The PDK used here is ASAP7 with modified .lib files: the timing, capacitance and power values were changed, while the .lef, .gds and wire RC files are unchanged. All results below are for the modified .lib, and differ from what the original PDK gives.

===== src/rtl/sar_logic.sv =====
// SAR conversion sequencer: sample, one comparator decision per bit, and
// monotonic switching of the two-wire-per-cap DAC control.
module sar_logic #(
  parameter int ADC_BITS      = 8,
  parameter int SAMPLE_CYCLES = 2,
  parameter int SETTLE_CYCLES = 1
) (
  input  logic                clk,
  input  logic                rst,
  input  logic                start,
  input  logic                comp_out,
  input  logic                comp_valid,
  output logic                sample,
  output logic                comp_en,
  output logic [ADC_BITS-1:1] dac_data_h,
  output logic [ADC_BITS-1:1] dac_data_l,
  output logic                busy,
  output logic [ADC_BITS-1:0] dout,
  output logic                dout_valid
);

  localparam int IDX_W       = (ADC_BITS > 1) ? $clog2(ADC_BITS) : 1;
  localparam int CNT_MAX     = (SAMPLE_CYCLES > SETTLE_CYCLES) ? SAMPLE_CYCLES : SETTLE_CYCLES;
  localparam int CNT_W       = (CNT_MAX > 1) ? $clog2(CNT_MAX + 1) : 1;
  localparam int SAMPLE_LOAD = (SAMPLE_CYCLES > 0) ? SAMPLE_CYCLES - 1 : 0;
  localparam int SETTLE_LOAD = (SETTLE_CYCLES > 0) ? SETTLE_CYCLES - 1 : 0;

  localparam logic [ADC_BITS-1:1] CAP_VCM   = {(ADC_BITS-1){1'b0}};
  localparam logic [ADC_BITS-1:0] CODE_ZERO = {ADC_BITS{1'b0}};
  localparam logic [IDX_W-1:0]    IDX_ZERO  = {IDX_W{1'b0}};
  localparam logic [CNT_W-1:0]    CNT_ZERO  = {CNT_W{1'b0}};

  typedef enum logic [2:0] {
    ST_IDLE   = 3'd0,
    ST_SAMPLE = 3'd1,
    ST_C_FIRE = 3'd2,
    ST_C_WAIT = 3'd3,
    ST_SETTLE = 3'd4,
    ST_DONE   = 3'd5
  } state_t;

  // A decided bit pulls its cap away from vcm, opposite to the comparator
  // result; the returned {h,l} pair is always 10 or 01, never 11.
  function automatic logic [1:0] cap_code(input logic bit_v);
    logic [1:0] code_v;
    if (bit_v) begin
      code_v = 2'b01;
    end else begin
      code_v = 2'b10;
    end
    return code_v;
  endfunction

  state_t                state_q, state_d;
  logic [IDX_W-1:0]      idx_q, idx_d;
  logic [CNT_W-1:0]      cnt_q, cnt_d;
  logic                  sample_q, sample_d;
  logic                  comp_en_q, comp_en_d;
  logic [ADC_BITS-1:1]   dac_h_q, dac_h_d;
  logic [ADC_BITS-1:1]   dac_l_q, dac_l_d;
  logic                  busy_q, busy_d;
  logic [ADC_BITS-1:0]   result_q, result_d;
  logic [ADC_BITS-1:0]   dout_q, dout_d;
  logic                  dout_valid_q, dout_valid_d;

  logic                  cnt_zero_s;
  logic                  idx_zero_s;

  assign cnt_zero_s = (cnt_q == CNT_ZERO);
  assign idx_zero_s = (idx_q == IDX_ZERO);

  // State and registered-output flops with synchronous reset.
  always_ff @(posedge clk) begin
    if (rst) begin
      state_q      <= ST_IDLE;
      idx_q        <= IDX_ZERO;
      cnt_q        <= CNT_ZERO;
      sample_q     <= 1'b0;
      comp_en_q    <= 1'b0;
      dac_h_q      <= CAP_VCM;
      dac_l_q      <= CAP_VCM;
      busy_q       <= 1'b0;
      result_q     <= CODE_ZERO;
      dout_q       <= CODE_ZERO;
      dout_valid_q <= 1'b0;
    end else begin
      state_q      <= state_d;
      idx_q        <= idx_d;
      cnt_q        <= cnt_d;
      sample_q     <= sample_d;
      comp_en_q    <= comp_en_d;
      dac_h_q      <= dac_h_d;
      dac_l_q      <= dac_l_d;
      busy_q       <= busy_d;
      result_q     <= result_d;
      dout_q       <= dout_d;
      dout_valid_q <= dout_valid_d;
    end
  end

  // Next-state, bit index and cycle counter sequencing.
  always_comb begin
    state_d = state_q;
    idx_d   = idx_q;
    cnt_d   = cnt_q;
    case (state_q)
      ST_IDLE: begin
        if (start) begin
          state_d = ST_SAMPLE;
          idx_d   = IDX_W'(ADC_BITS - 1);
          cnt_d   = CNT_W'(SAMPLE_LOAD);
        end else begin
          state_d = ST_IDLE;
        end
      end
      ST_SAMPLE: begin
        if (cnt_zero_s) begin
          state_d = ST_C_FIRE;
        end else begin
          cnt_d = cnt_q - CNT_W'(1);
        end
      end
      ST_C_FIRE: begin
        state_d = ST_C_WAIT;
      end
      ST_C_WAIT: begin
        if (comp_valid) begin
          if (idx_zero_s) begin
            state_d = ST_DONE;
          end else if (SETTLE_CYCLES > 0) begin
            idx_d   = idx_q - IDX_W'(1);
            cnt_d   = CNT_W'(SETTLE_LOAD);
            state_d = ST_SETTLE;
          end else begin
            idx_d   = idx_q - IDX_W'(1);
            state_d = ST_C_FIRE;
          end
        end else begin
          state_d = ST_C_WAIT;
        end
      end
      ST_SETTLE: begin
        if (cnt_zero_s) begin
          state_d = ST_C_FIRE;
        end else begin
          cnt_d = cnt_q - CNT_W'(1);
        end
      end
      ST_DONE: begin
        state_d = ST_IDLE;
      end
      default: begin
        state_d = ST_IDLE;
        idx_d   = IDX_ZERO;
        cnt_d   = CNT_ZERO;
      end
    endcase
  end

  // Output and datapath values loaded on the same edge as the state change.
  always_comb begin
    sample_d     = sample_q;
    comp_en_d    = 1'b0;
    dac_h_d      = dac_h_q;
    dac_l_d      = dac_l_q;
    busy_d       = busy_q;
    result_d     = result_q;
    dout_d       = dout_q;
    dout_valid_d = 1'b0;
    case (state_q)
      ST_IDLE: begin
        if (start) begin
          busy_d   = 1'b1;
          sample_d = 1'b1;
          dac_h_d  = CAP_VCM;
          dac_l_d  = CAP_VCM;
          result_d = CODE_ZERO;
        end else begin
          sample_d = 1'b0;
        end
      end
      ST_SAMPLE: begin
        if (cnt_zero_s) begin
          sample_d  = 1'b0;
          comp_en_d = 1'b1;
        end else begin
          sample_d = 1'b1;
        end
      end
      ST_C_FIRE: begin
        comp_en_d = 1'b0;
      end
      ST_C_WAIT: begin
        if (comp_valid) begin
          for (int k = 0; k < ADC_BITS; k++) begin
            if (idx_q == IDX_W'(k)) begin
              result_d[k] = comp_out;
            end else begin
              result_d[k] = result_q[k];
            end
          end
          for (int k = 1; k < ADC_BITS; k++) begin
            if (idx_q == IDX_W'(k)) begin
              {dac_h_d[k], dac_l_d[k]} = cap_code(comp_out);
            end else begin
              {dac_h_d[k], dac_l_d[k]} = {dac_h_q[k], dac_l_q[k]};
            end
          end
          if (!idx_zero_s && (SETTLE_CYCLES == 0)) begin
            comp_en_d = 1'b1;
          end else begin
            comp_en_d = 1'b0;
          end
        end else begin
          comp_en_d = 1'b0;
        end
      end
      ST_SETTLE: begin
        if (cnt_zero_s) begin
          comp_en_d = 1'b1;
        end else begin
          comp_en_d = 1'b0;
        end
      end
      ST_DONE: begin
        dout_d       = result_q;
        dout_valid_d = 1'b1;
        busy_d       = 1'b0;
      end
      default: begin
        sample_d = 1'b0;
        busy_d   = 1'b0;
        dac_h_d  = CAP_VCM;
        dac_l_d  = CAP_VCM;
      end
    endcase
  end

  assign sample     = sample_q;
  assign comp_en    = comp_en_q;
  assign dac_data_h = dac_h_q;
  assign dac_data_l = dac_l_q;
  assign busy       = busy_q;
  assign dout       = dout_q;
  assign dout_valid = dout_valid_q;

endmodule

===== config.mk =====
export PLATFORM = asap7
export DESIGN_NAME = sar_logic
export DESIGN_NICKNAME = d
export VERILOG_FILES = /design/src/rtl/sar_logic.sv
export SDC_FILE = /design/constraint.sdc
export NUM_CORES = 1
export LEC_CHECK = 0
export BC_NLDM_LIB_FILES = /design/modified/asap7sc7p5t_AO_RVT_FF_nldm_211120.lib /design/modified/asap7sc7p5t_INVBUF_RVT_FF_nldm_220122.lib /design/modified/asap7sc7p5t_OA_RVT_FF_nldm_211120.lib /design/modified/asap7sc7p5t_SIMPLE_RVT_FF_nldm_211120.lib /design/modified/asap7sc7p5t_SEQ_RVT_FF_nldm_220123.lib
export BUFFER_PORTS_ARGS = -buffer_cell BUFx2_ASAP7_75t_R
export CELL_PAD_IN_SITES_DETAIL_PLACEMENT = 0
export CELL_PAD_IN_SITES_GLOBAL_PLACEMENT = 1
export CORE_MARGIN = 1.5
export CORE_UTILIZATION = 43
export CORNER = BC
export CTS_BUF_LIST = BUFx2_ASAP7_75t_R BUFx4_ASAP7_75t_R BUFx8_ASAP7_75t_R
export DETAILED_ROUTE_END_ITERATION = 16
export PLACE_DENSITY_LB_ADDON = 0.1
export SLEW_MARGIN = 25
export SYNTH_ARGS = -nofsm -noshare
export SYNTH_HDL_FRONTEND = slang
export SYNTH_SLANG_ARGS = --single-unit

===== constraint.sdc =====
# times in ps, capacitances in fF
create_clock -name clk -period 320 [get_ports clk]
set_clock_uncertainty 20 [all_clocks]
set_input_delay 96 -clock clk [delete_from_list [all_inputs] [get_ports clk]]
set_output_delay 96 -clock clk [all_outputs]
set_load 5 [all_outputs]

===== asap7_excerpts/config.mk =====
# Some lines of asap7/config.mk
# The design's config.mk overrides what is set with ?=.
export DONT_USE_CELLS          = *x1p*_ASAP7* *xp*_ASAP7*
export DONT_USE_CELLS          += SDF* ICG*
export IO_PLACER_H             ?= M4
export IO_PLACER_V             ?= M5
export MIN_ROUTING_LAYER       ?= M2
export MIN_CLK_ROUTING_LAYER   ?= M4
export MAX_ROUTING_LAYER       ?= M7

===== asap7_excerpts/tech.lef =====
# Some lines of asap7/lef/asap7_tech_1x_201209.lef
LAYER M1
  TYPE ROUTING ;
  DIRECTION VERTICAL ;
  PITCH 0.036 ;
  WIDTH 0.018 ;
END M1
LAYER M2
  TYPE ROUTING ;
  DIRECTION HORIZONTAL ;
  WIDTH 0.018 ;
  PITCH 0.045 0.036 ;
END M2
LAYER M3
  TYPE ROUTING ;
  DIRECTION VERTICAL ;
  PITCH 0.036 ;
  WIDTH 0.018 ;
END M3
LAYER M4
  TYPE ROUTING ;
  DIRECTION HORIZONTAL ;
  PITCH 0.048 ;
  WIDTH 0.024 ;
END M4
LAYER M5
  TYPE ROUTING ;
  DIRECTION VERTICAL ;
  PITCH 0.048 ;
  WIDTH 0.024 ;
END M5
LAYER M6
  TYPE ROUTING ;
  DIRECTION HORIZONTAL ;
  PITCH 0.064 ;
  WIDTH 0.032 ;
END M6
LAYER M7
  TYPE ROUTING ;
  DIRECTION VERTICAL ;
  PITCH 0.064 ;
  WIDTH 0.032 ;
  TYPE ROUTING ;
  DIRECTION VERTICAL ;
END M7
# Some lines of asap7/lef/asap7sc7p5t_28_R_1x_220121a.lef
SITE asap7sc7p5t
  CLASS CORE ;
  SIZE 0.054 BY 0.270 ;
END asap7sc7p5t

===== asap7_excerpts/setRC.tcl =====
# Some lines of asap7/setRC.tcl
# Resistance in kohm and capacitance in fF, per um of wire. Final timing uses extracted values instead.
set_layer_rc -layer M2 -resistance 4.62311E-02 -capacitance 1.84542E-01
set_layer_rc -layer M3 -resistance 3.63251E-02 -capacitance 1.53955E-01
set_layer_rc -layer M4 -resistance 2.03083E-02 -capacitance 1.89434E-01
set_layer_rc -layer M5 -resistance 1.93005E-02 -capacitance 1.71593E-01
set_layer_rc -layer M6 -resistance 1.18619E-02 -capacitance 1.76146E-01
set_layer_rc -layer M7 -resistance 1.25311E-02 -capacitance 1.47030E-01
set_wire_rc -signal -resistance 3.23151E-02 -capacitance 1.73323E-01
set_wire_rc -clock -resistance 5.13971E-02 -capacitance 1.44549E-01

===== asap7_excerpts/modified/cells.lib =====
/* Modified .lib (not the original ASAP7 values) */
/* An excerpt, not the whole library; the values are the modified ones that the flow read. Cells:
   for some kinds of gate, the type with the most instances after synthesis of run 1. Some cells of
   the worst setup path after synthesis of run 1 are included. Some of that path's arcs have their
   delay table, with only the index points near the path's slews and loads. Where several tables fit
   an arc's edges, the slowest sets its delay; tables that set no delay on this path are left out.
   Further tables are examples, with their first few index points only. Units and nominal
   conditions, the same in each file, are given once. Everything else is left out. */
/* /design/modified/asap7sc7p5t_AO_RVT_FF_nldm_211120.lib (modified) */
library (asap7sc7p5t_AO_RVT_FF_nldm_211120) {
  delay_model : table_lookup;
  capacitive_load_unit (1,ff);
  leakage_power_unit : "1pW";
  time_unit : "1ps";
  voltage_unit : "1V";
  nom_voltage : 0.77;
  lu_table_template (delay_template_7x7_x1) {
    variable_1 : input_net_transition;
    variable_2 : total_output_net_capacitance;
  }
  power_lut_template (power_template_7x7_x1) {
    variable_1 : input_transition_time;
    variable_2 : total_output_net_capacitance;
  }
  cell (AO211x2_ASAP7_75t_R) {
    area : 0.23328;
    leakage_power () {
      value : 118.499;
    }
    pin (Y) {
      direction : output;
      function : "(A1 * A2) + (B) + (C)";
      timing () {
        related_pin : "A1";
        timing_sense : positive_unate;
        timing_type : combinational;
        cell_rise (delay_template_7x7_x1) {
          index_1 ("5, 10");
          index_2 ("1.44, 2.88");
          values ( \
            "29.1367, 32.9596", \
            "30.9556, 34.7974" \
          );
        }
      }
      internal_power () {
        related_pin : "C";
        when : "(!A1 * !A2 * !B)";
        rise_power (power_template_7x7_x1) {
          index_1 ("5, 10");
          index_2 ("1.44, 2.88, 5.76");
          values ( \
            "0.137325, 0.144069, 0.152389", \
            "0.129375, 0.135626, 0.143934" \
          );
        }
      }
    }
    pin (A1) {
      direction : input;
      capacitance : 0.879155;
      rise_capacitance : 0.865453;
      fall_capacitance : 0.879155;
    }
    pin (A2) {
      direction : input;
      capacitance : 0.833082;
      rise_capacitance : 0.82517;
      fall_capacitance : 0.833082;
    }
    pin (B) {
      direction : input;
      capacitance : 0.79533;
      rise_capacitance : 0.781852;
      fall_capacitance : 0.79533;
    }
    pin (C) {
      direction : input;
      capacitance : 0.830777;
      rise_capacitance : 0.830777;
      fall_capacitance : 0.829009;
    }
  }
}
/* /design/modified/asap7sc7p5t_INVBUF_RVT_FF_nldm_220122.lib (modified) */
library (asap7sc7p5t_INVBUF_RVT_FF_nldm_211120) {
  lu_table_template (delay_template_7x7_x1) {
    variable_1 : input_net_transition;
    variable_2 : total_output_net_capacitance;
  }
  cell (BUFx2_ASAP7_75t_R) {
    area : 0.0729;
    leakage_power () {
      value : 83.4995;
    }
    pin (Y) {
      direction : output;
      function : "A";
      timing () {
        related_pin : "A";
        timing_sense : positive_unate;
        timing_type : combinational;
        cell_rise (delay_template_7x7_x1) {
          index_1 ("5, 10");
          index_2 ("1.44, 2.88, 5.76, 11.52");
          values ( \
            "21.5594, 25.4449, 32.3348, 45.3716", \
            "24.15, 28.0256, 34.9196, 47.9541" \
          );
        }
      }
    }
    pin (A) {
      direction : input;
      capacitance : 0.496256;
      rise_capacitance : 0.496256;
      fall_capacitance : 0.495967;
    }
  }
  cell (INVx1_ASAP7_75t_R) {
    area : 0.04374;
    leakage_power () {
      value : 54.4691;
    }
    pin (Y) {
      direction : output;
      function : "!A";
      timing () {
        related_pin : "A";
        timing_sense : negative_unate;
        timing_type : combinational;
        cell_rise (delay_template_7x7_x1) {
          index_1 ("5, 10, 20");
          index_2 ("0.72, 1.44");
          values ( \
            "6.22915, 8.5977", \
            "8.00181, 10.6146", \
            "10.5105, 13.9811" \
          );
        }
      }
    }
    pin (A) {
      direction : input;
      capacitance : 0.642693;
      rise_capacitance : 0.642657;
      fall_capacitance : 0.642693;
    }
  }
}
/* /design/modified/asap7sc7p5t_OA_RVT_FF_nldm_211120.lib (modified) */
library (asap7sc7p5t_OA_RVT_FF_nldm_211120) {
  lu_table_template (delay_template_7x7_x1) {
    variable_1 : input_net_transition;
    variable_2 : total_output_net_capacitance;
  }
  power_lut_template (power_template_7x7_x1) {
    variable_1 : input_transition_time;
    variable_2 : total_output_net_capacitance;
  }
  cell (OA211x2_ASAP7_75t_R) {
    area : 0.11664;
    leakage_power () {
      value : 108.771;
    }
    pin (Y) {
      direction : output;
      function : "(A1 * B * C) + (A2 * B * C)";
      timing () {
        related_pin : "A1";
        timing_sense : positive_unate;
        timing_type : combinational;
        cell_fall (delay_template_7x7_x1) {
          index_1 ("10, 20, 40");
          index_2 ("2.88, 5.76");
          values ( \
            "48.956, 57.4492", \
            "52.9548, 61.425", \
            "60.7099, 69.2502" \
          );
        }
      }
      timing () {
        related_pin : "B";
        timing_sense : positive_unate;
        timing_type : combinational;
        when : "(A1 * A2 * C)";
        cell_fall (delay_template_7x7_x1) {
          index_1 ("5, 10, 20, 40");
          index_2 ("1.44, 2.88");
          values ( \
            "47.8176, 53.2011", \
            "50.7789, 56.1563", \
            "56.6277, 62.0128", \
            "69.6431, 74.9677" \
          );
        }
      }
      internal_power () {
        related_pin : "C";
        when : "(!A1 * A2 * B)";
        rise_power (power_template_7x7_x1) {
          index_1 ("5, 10");
          index_2 ("1.44, 2.88, 5.76");
          values ( \
            "0.266058, 0.273013, 0.283719", \
            "0.263591, 0.270311, 0.281108" \
          );
        }
      }
    }
    pin (A1) {
      direction : input;
      capacitance : 0.568224;
      rise_capacitance : 0.563471;
      fall_capacitance : 0.568224;
    }
    pin (A2) {
      direction : input;
      capacitance : 0.59894;
      rise_capacitance : 0.59857;
      fall_capacitance : 0.59894;
    }
    pin (B) {
      direction : input;
      capacitance : 0.458868;
      rise_capacitance : 0.458868;
      fall_capacitance : 0.451806;
    }
    pin (C) {
      direction : input;
      capacitance : 0.469624;
      rise_capacitance : 0.469624;
      fall_capacitance : 0.461099;
    }
  }
}
/* /design/modified/asap7sc7p5t_SIMPLE_RVT_FF_nldm_211120.lib (modified) */
library (asap7sc7p5t_SIMPLE_RVT_FF_nldm_250407) {
  lu_table_template (delay_template_7x7) {
    variable_1 : input_net_transition;
    variable_2 : total_output_net_capacitance;
  }
  cell (AND3x1_ASAP7_75t_R) {
    area : 0.08748;
    cell_leakage_power : 83.827;
    leakage_power () {
      value : 83.827;
    }
    pin (Y) {
      direction : output;
      function : "(A * B * C)";
      timing () {
        related_pin : "A";
        timing_sense : positive_unate;
        timing_type : combinational;
        cell_rise (delay_template_7x7) {
          index_1 ("5, 10");
          index_2 ("0.72, 1.44, 2.88");
          values ( \
            "21.0051, 24.4189, 30.2483", \
            "22.6796, 26.0745, 31.8948" \
          );
        }
      }
    }
    pin (A) {
      direction : input;
      capacitance : 0.718654;
      rise_capacitance : 0.717664;
      fall_capacitance : 0.718654;
    }
    pin (B) {
      direction : input;
      capacitance : 0.673692;
      rise_capacitance : 0.673692;
      fall_capacitance : 0.661404;
    }
    pin (C) {
      direction : input;
      capacitance : 0.709959;
      rise_capacitance : 0.709959;
      fall_capacitance : 0.696826;
    }
  }
  cell (NAND2x1_ASAP7_75t_R) {
    area : 0.08748;
    cell_leakage_power : 120.488;
    leakage_power () {
      value : 120.488;
    }
    pin (Y) {
      direction : output;
      function : "(!A) + (!B)";
      timing () {
        related_pin : "B";
        timing_sense : negative_unate;
        timing_type : combinational;
        cell_fall (delay_template_7x7) {
          index_1 ("20, 40, 80");
          index_2 ("0.72, 1.44, 2.88");
          values ( \
            "15.4293, 20.4153, 28.3388", \
            "18.4784, 25.1697, 35.6505", \
            "21.5094, 30.1539, 44.2113" \
          );
        }
      }
    }
    pin (A) {
      direction : input;
      capacitance : 1.24083;
      rise_capacitance : 1.24083;
      fall_capacitance : 1.20211;
    }
    pin (B) {
      direction : input;
      capacitance : 1.24263;
      rise_capacitance : 1.24078;
      fall_capacitance : 1.24263;
    }
  }
  cell (NOR2x1_ASAP7_75t_R) {
    area : 0.08748;
    cell_leakage_power : 69.2681;
    leakage_power () {
      value : 69.2681;
    }
    pin (Y) {
      direction : output;
      function : "(!A * !B)";
      timing () {
        related_pin : "A";
        timing_sense : negative_unate;
        timing_type : combinational;
        cell_rise (delay_template_7x7) {
          index_1 ("5, 10");
          index_2 ("0.72, 1.44");
          values ( \
            "8.51189, 10.8817", \
            "10.0408, 12.4863" \
          );
        }
      }
    }
    pin (A) {
      direction : input;
      capacitance : 1.34001;
      rise_capacitance : 1.29488;
      fall_capacitance : 1.34001;
    }
    pin (B) {
      direction : input;
      capacitance : 1.35815;
      rise_capacitance : 1.35815;
      fall_capacitance : 1.35574;
    }
  }
  cell (OR3x1_ASAP7_75t_R) {
    area : 0.08748;
    cell_leakage_power : 109.21;
    leakage_power () {
      value : 109.21;
    }
    pin (Y) {
      direction : output;
      function : "(A) + (B) + (C)";
      timing () {
        related_pin : "B";
        timing_sense : positive_unate;
        timing_type : combinational;
        cell_fall (delay_template_7x7) {
          index_1 ("10, 20, 40, 80");
          index_2 ("0.72, 1.44, 2.88");
          values ( \
            "27.5737, 31.0523, 36.8366", \
            "30.5657, 34.0415, 39.8381", \
            "35.343, 38.9331, 44.9196", \
            "42.7679, 46.5338, 52.6476" \
          );
        }
      }
    }
    pin (A) {
      direction : input;
      capacitance : 0.607936;
      rise_capacitance : 0.607936;
      fall_capacitance : 0.606794;
    }
    pin (B) {
      direction : input;
      capacitance : 0.570264;
      rise_capacitance : 0.559358;
      fall_capacitance : 0.570264;
    }
    pin (C) {
      direction : input;
      capacitance : 0.601029;
      rise_capacitance : 0.588842;
      fall_capacitance : 0.601029;
    }
  }
  cell (XOR2x2_ASAP7_75t_R) {
    area : 0.16038;
    cell_leakage_power : 260.238;
    leakage_power () {
      value : 260.238;
    }
    pin (Y) {
      direction : output;
      function : "(A * !B) + (!A * B)";
      timing () {
        related_pin : "A";
        timing_sense : non_unate;
        timing_type : combinational;
        cell_rise (delay_template_7x7) {
          index_1 ("5, 10");
          index_2 ("1.44, 2.88, 5.76");
          values ( \
            "28.8692, 32.1002, 37.6002", \
            "30.703, 33.9391, 39.4381" \
          );
        }
      }
    }
    pin (A) {
      direction : input;
      capacitance : 1.08545;
      rise_capacitance : 1.0014;
      fall_capacitance : 1.08545;
    }
    pin (B) {
      direction : input;
      capacitance : 1.1791;
      rise_capacitance : 1.1791;
      fall_capacitance : 1.17197;
    }
  }
}
/* /design/modified/asap7sc7p5t_SEQ_RVT_FF_nldm_220123.lib (modified) */
library (asap7sc7p5t_SEQ_RVT_FF_nldm_220123) {
  lu_table_template (delay_template_7x7) {
    variable_1 : input_net_transition;
    variable_2 : total_output_net_capacitance;
  }
  power_lut_template (passive_power_template_7x1) {
    variable_1 : input_transition_time;
  }
  cell (DFFHQNx1_ASAP7_75t_R) {
    area : 0.2916;
    leakage_power () {
      value : 171.796;
    }
    pin (QN) {
      direction : output;
      function : "IQN";
      timing () {
        related_pin : "CLK";
        timing_sense : non_unate;
        timing_type : rising_edge;
        cell_rise (delay_template_7x7) {
          index_1 ("5, 10, 20");
          index_2 ("0.72, 1.44");
          values ( \
            "45.9067, 50.4372", \
            "48.0458, 52.5222", \
            "51.5327, 56.066" \
          );
        }
      }
    }
    pin (CLK) {
      direction : input;
      capacitance : 0.689053;
      rise_capacitance : 0.683033;
      fall_capacitance : 0.689053;
      internal_power () {
        when : "(!D * !QN)";
        fall_power (passive_power_template_7x1) {
          index_1 ("5, 10");
          values ( \
            "0.766435, 0.760248" \
          );
        }
      }
    }
    pin (D) {
      direction : input;
      capacitance : 0.820182;
      rise_capacitance : 0.820182;
      fall_capacitance : 0.817418;
    }
    ff (IQN,IQNN) {
      clocked_on : "CLK";
      next_state : "!D";
    }
  }
}

# results with the modified .lib
# Cells and area after synthesis of run 1, for the excerpt's cell types
synth_cell_usage:
  columns: ["lib_cell", "count", "area_um2"]
  rows:
  - ["DFFHQNx1", 42, 12.247]
  - ["INVx1", 37, 1.618]
  - ["OA211x2", 30, 3.499]
  - ["NAND2x1", 17, 1.487]
  - ["AND3x1", 14, 1.225]
  - ["AO211x2", 12, 2.799]
  - ["OR3x1", 12, 1.050]
  - ["BUFx2", 10, 0.729]
  - ["NOR2x1", 5, 0.437]
  - ["XOR2x2", 2, 0.321]
  - ["other types (19)", 69, 8.281]
  - ["total", 250, 33.694]

# Worst setup path after synthesis of run 1, arc by arc
# No wires, ideal clock.
synth_path_start:
  path_type: "input-to-reg"
  port_arrival_ps: 96.0
synth_path_arcs:
  columns: ["lib_cell", "pins", "edges", "input_slew_ps", "load_fF", "cell_delay_ps", "out_arrival_ps"]
  rows:
  - ["BUFx2", "A -> Y", "rise -> rise", 0.0, 5.23, 28.5, 124.5]
  - ["NAND2x1", "B -> Y", "rise -> fall", 30.9, 1.77, 25.2, 149.6]
  - ["OA211x2", "A1 -> Y", "fall -> fall", 33.1, 4.42, 62.6, 212.2]
  - ["OR3x1", "B -> Y", "fall -> fall", 35.0, 0.45, 32.8, 245.0]
  - ["OA211x2", "B -> Y", "fall -> fall", 11.0, 0.82, 49.0, 294.1]
synth_capture:
  arrival_time_ps: 294.1
  required_ps: 282.8
  slack_ps: -11.3

# results with the modified .lib
==> impl_metrics.py, run 1 <==
metrics = {
    "outcome": {
        "status": "complete, no violations",
    },
    "floorplan": {
        "pin_count": 31,
        "row_count": 32,
        "core_area_um2": 76.0,
        "die-area_um2": 140,
        "start_util_pct": 44.3,
        "die-width_um": 11.9,
        "die_y_um": 11.9,
    },
    "min_path": {
        "hp-class": "input pin to flop",
    },
    "yosys": {
        "netlist_top_cells_area": "DFFHQNx1 (36%), OA211x2 (10%), AO211x2 (8.3%)",
        "yosys_warnings": 1,
        "synth_cell_types": 29,
        "synthesis.area_um2": 33.7,
        "yosysTopAreaCellShare_pct": 36.3,
        "synth_nets": 255,
        "netlist_instances": 250,
        "syn_area_per_cell_um2": 0.135,
        "yosysTopAreaCell": "DFFHQNx1",
        "synth-seq-cells": 42,
        "seq_area_frac_synth_pct": 36.3,
    },
    "grt": {
        "grt_usage_pct": 5.49,
        "grt_pass1_vias": 2201,
        "grt_pass1_wl_um": 996,
        "grt_max_degree": 20,
        "gr-total-overflow": 0,
    },
    "power": {
        "p_clk_share_pct": 18.4,
        "p_comb_share_pct": 34.5,
        "leakagePower_nw": 30.5,
        "peakVddDrop_uv": 2900,
        "power_density_mw_per_mm2": 14200,
        "p_seq_share_pct": 47.2,
        "swShare_pct": 37.3,
        "p_int_mw": 0.365,
        "switching_power_mw": 0.217,
    },
    "sta": {
        "period_needed_ps": 312,
        "setup_viol": 0,
        "worstMarginPinSlew_ps": 82.3,
        "maxClockFrequency_ghz": 3.21,
        "maxSlewViolCount": 0,
        "finalCritPeriodShare_pct": 97.4,
        "rsz0062_at_grt": "true",
        "hold_viol_final": 0,
        "relSlewSlack_pct": 74.3,
    },
    "flow_run": {
        "drv_cap": 0,
    },
    "place": {
        "hpwlAfterDp_um": 471,
        "place_area_um2": 39.8,
        "port_buffers": 30,
        "gp_congestion": 0.529,
    },
    "detailed_routing": {
        "wl_m3_um": 284,
        "routed_wl_um": 607,
        "drc": 0,
        "viasPerCell": 6.30,
        "wl_m2_um": 264,
        "detail_route.wl_per_cell_um": 1.64,
        "ant_nets": 0,
        "drtPass1Iterations": 2,
        "first_iter_violations": 38,
        "wl_m4_um": 40,
        "num_vias": 2338,
    },
    "clock_network": {
        "clk_latency_ps": 76,
        "cts_sinks": 42,
        "clk_path_buf_depth": 2,
        "hold_buffers": 0,
        "cts-buffers-inserted": 5,
        "cts_root_buffer": "BUFx2",
        "cts_tree": "built",
        "clkTransAtPathRegs_ps": 64,
        "h-tree-depth": 2,
    },
    "cells_and_area": {
        "final_area_um2": 40.8,
        "area_growth_pct": 21.2,
        "nNetsFinal": 311,
        "drive_above_1_share_pct": 48.2,
        "n_antenna_cell": 0,
        "final_cell_mix": "DFFHQNx1 (39), INVx1 (36), BUFx2 (35)",
        "post-route-util_pct": 53.7,
        "final_common_cell": "DFFHQNx1",
    },
    "critical_path": {
        "cp.required_ps": 374,
        "rrSetupSlack_ps": 8,
        "crit_arrival_ps": 365,
        "crit_type": "flop to flop",
        "end_kind": "flop",
        "setup.worst_path.start_class": "flop",
        "crit_fanout": 17,
    },
}
==> synth_stat cells <==
| cell | n |
|---|---|
| OR3x1 | 12 |
| AOI21x1 | 7 |
| OR2x2 | 2 |
| NAND2x2 | 1 |
| OAI21x1 | 3 |
| AO21x1 | 11 |
| AOI221x1 | 5 |
| BUFx2 | 10 |
| NOR2x2 | 2 |
| AND3x1 | 14 |
| BUFx6f | 4 |
| BUFx12f | 1 |
| BUFx3 | 7 |
| NAND3x1 | 2 |
| AND4x1 | 4 |
| AO31x2 | 1 |
| AND2x2 | 6 |
| INVx1 | 37 |
| AO32x1 | 1 |
| AOI211x1 | 3 |
| NAND2x1 | 17 |
| DFFHQNx1 | 42 |
| XOR2x2 | 2 |
| OR4x1 | 2 |
| OR5x1 | 1 |
| AO211x2 | 12 |
| OA211x2 | 30 |
| OA21x2 | 6 |
| NOR2x1 | 5 |
==> state kept, by name, summed over array words and instances (netlist names) <==
signal	flops
cnt_q	2
result_q	8
dac_data_l	7
dac_data_h	7
dout	8
comp_en	1
state_q	3
dout_valid	1
busy	1
idx_q	3
sample	1
==> routing by layer <==
metal	global-route usage (%)	part of all wire [%]	vias to the layer above
M7	0	0	-
M1	-	-	982
M6	0	0	0
M4	2.11	6.6	19
M2	12.3	43	1272
M5	1.61	3.0	0
M3	10.8	47	65
==> through the flow <==
step                setup TNS [ps]  setup WS, ps  cells  hold WS (ps)  power (mW)
floorplan                        0        0.0289    250          37.6       0.440
finish                           0          8.27    371          41.2       0.582
global route                 -8.73         -1.50    371          40.3       0.601
CTS                              0          1.29    369          40.5       0.583
detailed placement            -426         -21.7    361          41.0       0.478
global placement              -395         -20.0    361          39.8       0.477
==> repair_timing <==
item,4_1_cts,5_1_grt
pin swaps,0,1
setup endpoints to repair,26,26
resized for setup,3,6
setup buffers,0,2
==> power groups by stage <==
stage	clock (mW)	sequential [mW]	combinational, mW
floorplan	0	0.268	0.172
global placement	0	0.278	0.199
detailed placement	0	0.279	0.200
CTS	0.108	0.274	0.200
global route	0.114	0.277	0.211
finish	0.107	0.274	0.200
==> layout make-up <==
class / instances / area (µm²)
inverter: 37 / 1.63
fill: 438 / 35.2
timing repair buffer: 71 / 6.59
clock buffer: 5 / 0.365
tap: 64 / 1.87
multi-input combinational: 149 / 17.8
sequential: 42 / 12.3
clock inverter: 3 / 0.262
==> worst max-delay path: stages, from the launching register on <==
cell and delay [ps]:
DFFHQNx2 93, BUFx6f 40, INVx1 15, AND3x1 28, BUFx6f 35, NAND2x1 17
OA211x2 56
==> final timing paths <==
path | depth (start not counted) | start | to
setup / recovery | 6 | state_q[0] | dout[4]
hold / removal | 3 | rst | idx_q[2]
setup reg to reg | 6 | state_q[0] | dout[4]
hold reg to reg | 1 | result_q[4] | result_q[4]
==> kinds of logic after synthesis <==
| family | after synthesis | share of synthesized area [%] |
|---|---|---|
| buf+inv | 59 | 11.3 |
| simple gates | 68 | 19.0 |
| compound gates | 79 | 32.5 |
| xor+xnor | 2 | 0.952 |
| flops | 42 | 36.3 |
Note: power is estimated with default switching activity, not from simulation.
==> run 2: changes to the inputs <==
--- a/config.mk
+++ b/config.mk
@@ -6,14 +6,14 @@
 export NUM_CORES = 1
 export LEC_CHECK = 0
 export BC_NLDM_LIB_FILES = /design/modified/asap7sc7p5t_AO_RVT_FF_nldm_211120.lib /design/modified/asap7sc7p5t_INVBUF_RVT_FF_nldm_220122.lib /design/modified/asap7sc7p5t_OA_RVT_FF_nldm_211120.lib /design/modified/asap7sc7p5t_SIMPLE_RVT_FF_nldm_211120.lib /design/modified/asap7sc7p5t_SEQ_RVT_FF_nldm_220123.lib
-export BUFFER_PORTS_ARGS = -buffer_cell BUFx2_ASAP7_75t_R
 export CELL_PAD_IN_SITES_DETAIL_PLACEMENT = 0
 export CELL_PAD_IN_SITES_GLOBAL_PLACEMENT = 1
 export CORE_MARGIN = 1.5
-export CORE_UTILIZATION = 43
+export CORE_UTILIZATION = 47
 export CORNER = BC
 export CTS_BUF_LIST = BUFx2_ASAP7_75t_R BUFx4_ASAP7_75t_R BUFx8_ASAP7_75t_R
 export DETAILED_ROUTE_END_ITERATION = 16
+export DONT_BUFFER_PORTS = 1
 export PLACE_DENSITY_LB_ADDON = 0.1
 export SLEW_MARGIN = 25
 export SYNTH_ARGS = -nofsm -noshare
# results with the modified .lib
==> run 2 against run 1 <==
  * Core utilization is 0.41 points lower
  * Hold slack worse by 34 ps
  * First-iteration DRC count is 55% higher
  * Flip-flop and latch count stayed put
  * Count of clock-buffer cells in the layout stayed put
  * Setup slack better by 0.60 ps
  * Critical endpoint is now dac_data_l[3]
  * Largest cell class unchanged
==> impl_metrics.py, run 2 (synthesized netlist as in run 1, its figures left out) <==
metrics = {
    "outcome": {
        "status": "complete, no violations",
    },
    "critical_path": {
        "crit_type": "flop to flop",
        "rrSetupSlack_ps": 9,
        "crit_fanout": 10,
        "end_kind": "flop",
        "setup.worst_path.start_class": "flop",
        "crit_arrival_ps": 360,
        "cp.required_ps": 369,
    },
    "grt": {
        "grt_usage_pct": 5.88,
        "gr-total-overflow": 0,
        "grt_pass1_vias": 2179,
        "grt_max_degree": 22,
        "grt_pass1_wl_mm": 1.04,
    },
    "floorplan": {
        "row_count": 30,
        "core_area_um2": 68.2,
        "start_util_pct": 49.4,
        "die-area_um2": 131,
        "die-width_um": 11.5,
        "pin_count": 31,
        "die_y_um": 11.5,
    },
    "place": {
        "hpwlAfterDp_um": 474,
        "placed_cells": 310,
        "place_area_um2": 35.5,
        "gp_congestion": 0.528,
        "port_buffers": 0,
    },
    "sta": {
        "relSlewSlack_pct": 70.8,
        "setup_viol": 0,
        "finalCritPeriodShare_pct": 97.2,
        "period_needed_ps": 311,
        "hold_ws_ps": 7.40,
        "setup_tns_ps": 0,
        "rsz0062_at_grt": "false",
        "worstMarginPinSlew_ps": 93.5,
        "maxClockFrequency_ghz": 3.21,
        "maxSlewViolCount": 0,
        "hold_viol_final": 0,
    },
    "power": {
        "power_density_mw_per_mm2": 15100,
        "peakVddDrop_uv": 2660,
        "leakagePower_nw": 26.1,
    },
    "detailed_routing": {
        "drtPass1Iterations": 3,
        "drc": 0,
        "num_vias": 2204,
        "ant_nets": 0,
        "detail_route.wl_per_cell_um": 1.95,
        "first_iter_violations": 59,
        "routed_wl_um": 621,
        "viasPerCell": 6.91,
    },
    "cells_and_area": {
        "nNetsFinal": 264,
        "final_cell_mix": "DFFHQNx1 (39), INVx1 (36), OA211x2 (30)",
        "drive_above_1_share_pct": 38.6,
        "post-route-util_pct": 53.3,
        "area_growth_pct": 7.92,
        "final_common_cell": "DFFHQNx1",
        "n_antenna_cell": 0,
        "layoutNonFillerInstCount": 319,
        "final_area_um2": 36.4,
    },
    "clock_network": {
        "h-tree-depth": 2,
        "clk_latency_ps": 72,
        "clk_path_buf_depth": 2,
        "cts_root_buffer": "BUFx2",
        "cts_tree": "built",
        "cts-buffers-inserted": 5,
        "cts_sinks": 42,
        "clkTransAtPathRegs_ps": 56,
    },
    "min_path": {
        "hp-class": "input pin to flop",
    },
    "flow_run": {
        "drv_cap": 0,
    },
}
[run 2: cell count changes in the layout (fill, tap and decap cells not counted)]
| cell | delta |
|---|---|
| BUFx6f | -9 |
| BUFx2 | -29 |
| AND2x2 | +1 |
| INVx3 | +2 |
| BUFx4f | +1 |
| BUFx3 | -10 |
| INVx2 | -1 |
| AND2x4 | -1 |
| INVx5 | -2 |
[run 2: worst paths after layout]
kind / start / endpoint / cells after the start
hold reg to reg: result_q[4] / result_q[4] / 1
setup reg to reg: state_q[2] / dac_data_l[3] / 4
setup / recovery: state_q[2] / dac_data_l[3] / 4
hold / removal: rst / idx_q[1] / 2
[run 2: timing repair]
| item | 4_1_cts | 5_1_grt |
|---|---|---|
| pin swaps | 1 | 0 |
| setup buffers | 1 | 0 |
| hold endpoints to repair | 7 | 0 |
| gates resized for setup | 2 | 3 |
| setup endpoints to repair | 8 | 23 |
| hold buffers | 1 | 0 |
[run 2: power by group]
| part | internal, mW | switching, mW |
|---|---|---|
| combinational | 0.0761 | 0.102 |
| sequential | 0.251 | 0.0232 |
| clock | 0.0172 | 0.0781 |
[run 2: critical path, stage by stage (launching register included)]
cell	delay [ps]
DFFHQNx2	88
BUFx6f	42
OA211x2	70
OR3x1	35
OA211x2	50
[run 2: layout make-up]
| cell class | count | area, µm² |
|---|---|---|
| Clock buffer | 5 | 0.365 |
| Timing Repair Buffer | 24 | 2.41 |
| Sequential cell | 42 | 12.3 |
| Inverter | 37 | 1.63 |
| Tap cell | 60 | 1.75 |
| Fill cell | 370 | 31.9 |
| Clock inverter | 2 | 0.146 |
| Multi-Input combinational cell | 149 | 17.8 |
[run 2: metrics by stage]
step | worst slack (ps) | power, mW
2_1_floorplan | 0.0289 | 0.440
3_3_place_gp | 0.821 | 0.454
3_5_place_dp | -0.255 | 0.456
4_1_cts | 1.42 | 0.551
5_1_grt | 3.02 | 0.566
6_report | 8.86 | 0.548
[run 2: metal layers]
| layer | global-route usage, % | wire, µm |
|---|---|---|
| M5 | 1.51 | 20 |
| M2 | 12.9 | 251 |
| M6 | 0 | 0 |
| M3 | 11.7 | 293 |
| M4 | 2.45 | 56 |
| M7 | 0 | 0 |
==> run 3: changes to the inputs <==
--- a/config.mk
+++ b/config.mk
@@ -14,6 +14,7 @@
 export CTS_BUF_LIST = BUFx2_ASAP7_75t_R BUFx4_ASAP7_75t_R BUFx8_ASAP7_75t_R
 export DETAILED_ROUTE_END_ITERATION = 16
 export DONT_BUFFER_PORTS = 1
+export GPL_TIMING_DRIVEN = 0
 export PLACE_DENSITY_LB_ADDON = 0.1
 export SLEW_MARGIN = 25
 export SYNTH_ARGS = -nofsm -noshare
# results with the modified .lib
==> run 3 against run 2 <==
  * Sequential power is 4% lower
  * Register-to-register slack worse by 2 ps
  * Count of clock-buffer cells in the layout stayed put
  * Sequential share of layout area is 0.92 points lower
  * Flip-flop and latch count stayed put
  * First-iteration DRC count is 36% lower
  * Critical path type unchanged
  * Highest routed layer unchanged
==> impl_metrics.py, run 3 (synthesized netlist as in run 1, its figures left out) <==
metrics = {
    "detailed_routing": {
        "viasPerCell": 6.90,
        "detail_route.wl_per_cell_um": 1.94,
        "drtPass1Iterations": 4,
        "first_iter_violations": 38,
        "drc": 0,
        "num_vias": 2257,
        "ant_nets": 0,
        "routed_wl_um": 633,
    },
    "grt": {
        "grt_usage_pct": 5.91,
        "grt_pass1_vias": 2032,
        "grt_max_degree": 14,
        "gr-total-overflow": 0,
        "grt_pass1_wl_mm": 1.02,
    },
    "cells_and_area": {
        "final_area_um2": 37.3,
        "n_antenna_cell": 0,
        "drive_above_1_share_pct": 39.3,
        "final_common_cell": "DFFHQNx1",
        "layoutNonFillerInstCount": 327,
        "final_cell_mix": "DFFHQNx1 (41), INVx1 (36), OA211x2 (30)",
        "nNetsFinal": 271,
        "area_growth_pct": 10.7,
    },
    "clock_network": {
        "h-tree-depth": 2,
        "clk_latency_ps": 75,
        "cts_tree": "built",
        "cts_sinks": 42,
        "hold_buffers": 0,
        "cts-buffers-inserted": 5,
        "cts_root_buffer": "BUFx2",
        "clk_path_buf_depth": 2,
        "clkTransAtPathRegs_ps": 63,
    },
    "floorplan": {
        "start_util_pct": 49.4,
        "die_y_um": 11.5,
        "die-area_um2": 131,
        "pin_count": 31,
        "row_count": 30,
        "die-width_um": 11.5,
        "core_area_um2": 68.2,
    },
    "sta": {
        "setup_ws_ps": 6.49,
        "setup_viol": 0,
        "setup_tns_ps": 0,
        "maxSlewViolCount": 0,
        "relSlewSlack_pct": 79.6,
        "period_needed_ps": 314,
        "hold_viol_final": 0,
        "maxClockFrequency_ghz": 3.19,
        "worstMarginPinSlew_ps": 65.3,
        "finalCritPeriodShare_pct": 98.0,
        "rsz0062_at_grt": "true",
    },
    "place": {
        "port_buffers": 0,
        "hpwlAfterDp_um": 465,
        "place_area_um2": 35.6,
        "placed_cells": 310,
        "dp_slack_ps": -27.5,
        "gp_congestion": 0.514,
    },
    "min_path": {
        "hp-class": "input pin to flop",
    },
    "power": {
        "power_density_mw_per_mm2": 15200,
        "peakVddDrop_uv": 2980,
        "leakagePower_nw": 27.3,
        "finalPower_mw": 0.568,
    },
    "critical_path": {
        "crit_fanout": 7,
        "cp.required_ps": 373,
        "crit_type": "flop to flop",
        "setup.worst_path.start_class": "flop",
        "crit_arrival_ps": 367,
        "end_kind": "flop",
    },
    "outcome": {
        "status": "complete, no violations",
    },
    "flow_run": {
        "drv_cap": 0,
    },
}
run 3: critical path, stage by stage, from the launching register on:
cell      delay [ps]
DFFHQNx2          78
BUFx6f            36
NAND2x2           21
AOI21x1           33
BUFx3             42
OR3x1             28
OA211x2           50
run 3: layout make-up:
class / count / area, µm²
well taps: 60 / 1.75
clock inverters: 3 / 0.262
repair buffers: 10 / 1.05
inverters: 37 / 1.63
clock buffers: 5 / 0.365
multi-input cells: 149 / 17.8
plain buffers: 21 / 2.22
flip-flops and latches: 42 / 12.3
fillers: 369 / 30.9
run 3: per-stage QoR:
stage,hold slack (ps),util (%)
3_5_place_dp,40.3,52.2
6_report,25.3,54.7
2_1_floorplan,37.6,-
4_1_cts,23.7,53.7
3_3_place_gp,40.2,52.2
5_1_grt,22.3,54.7
run 3: per-layer routing:
| layer | vias up | global-route usage [%] | routed length (µm) |
|---|---|---|---|
| M7 | - | 0 | 0 |
| M6 | 0 | 0 | 0 |
| M5 | 0 | 1.66 | 19 |
| M4 | 20 | 2.48 | 52 |
| M3 | 97 | 10.6 | 287 |
| M2 | 1238 | 14.2 | 273 |
| M1 | 902 | - | - |
run 3: where the power goes:
| part | internal (mW) | switching (mW) |
|---|---|---|
| sequential | 0.251 | 0.0127 |
| clock | 0.0206 | 0.0862 |
| combinational | 0.0816 | 0.115 |
run 3: repair_timing:
action | 4_1_cts | 5_1_grt
setup endpoints to repair | 14 | 22
resized for setup | 3 | 4
cloned | 2 | 0
pin swaps | 0 | 2
setup buffers | 2 | 6
run 3: final timing paths:
| check | depth (start not counted) | slack [ps] | startpoint | to |
|---|---|---|---|---|
| worst max-delay path | 6 | 6 | state_q[0] | dac_data_h[3] |
| worst min-delay path | 2 | 25 | rst | result_q[0] |
| worst max register to register | 6 | 6 | state_q[0] | dac_data_h[3] |
| worst min register to register | 1 | 42 | result_q[4] | result_q[4] |
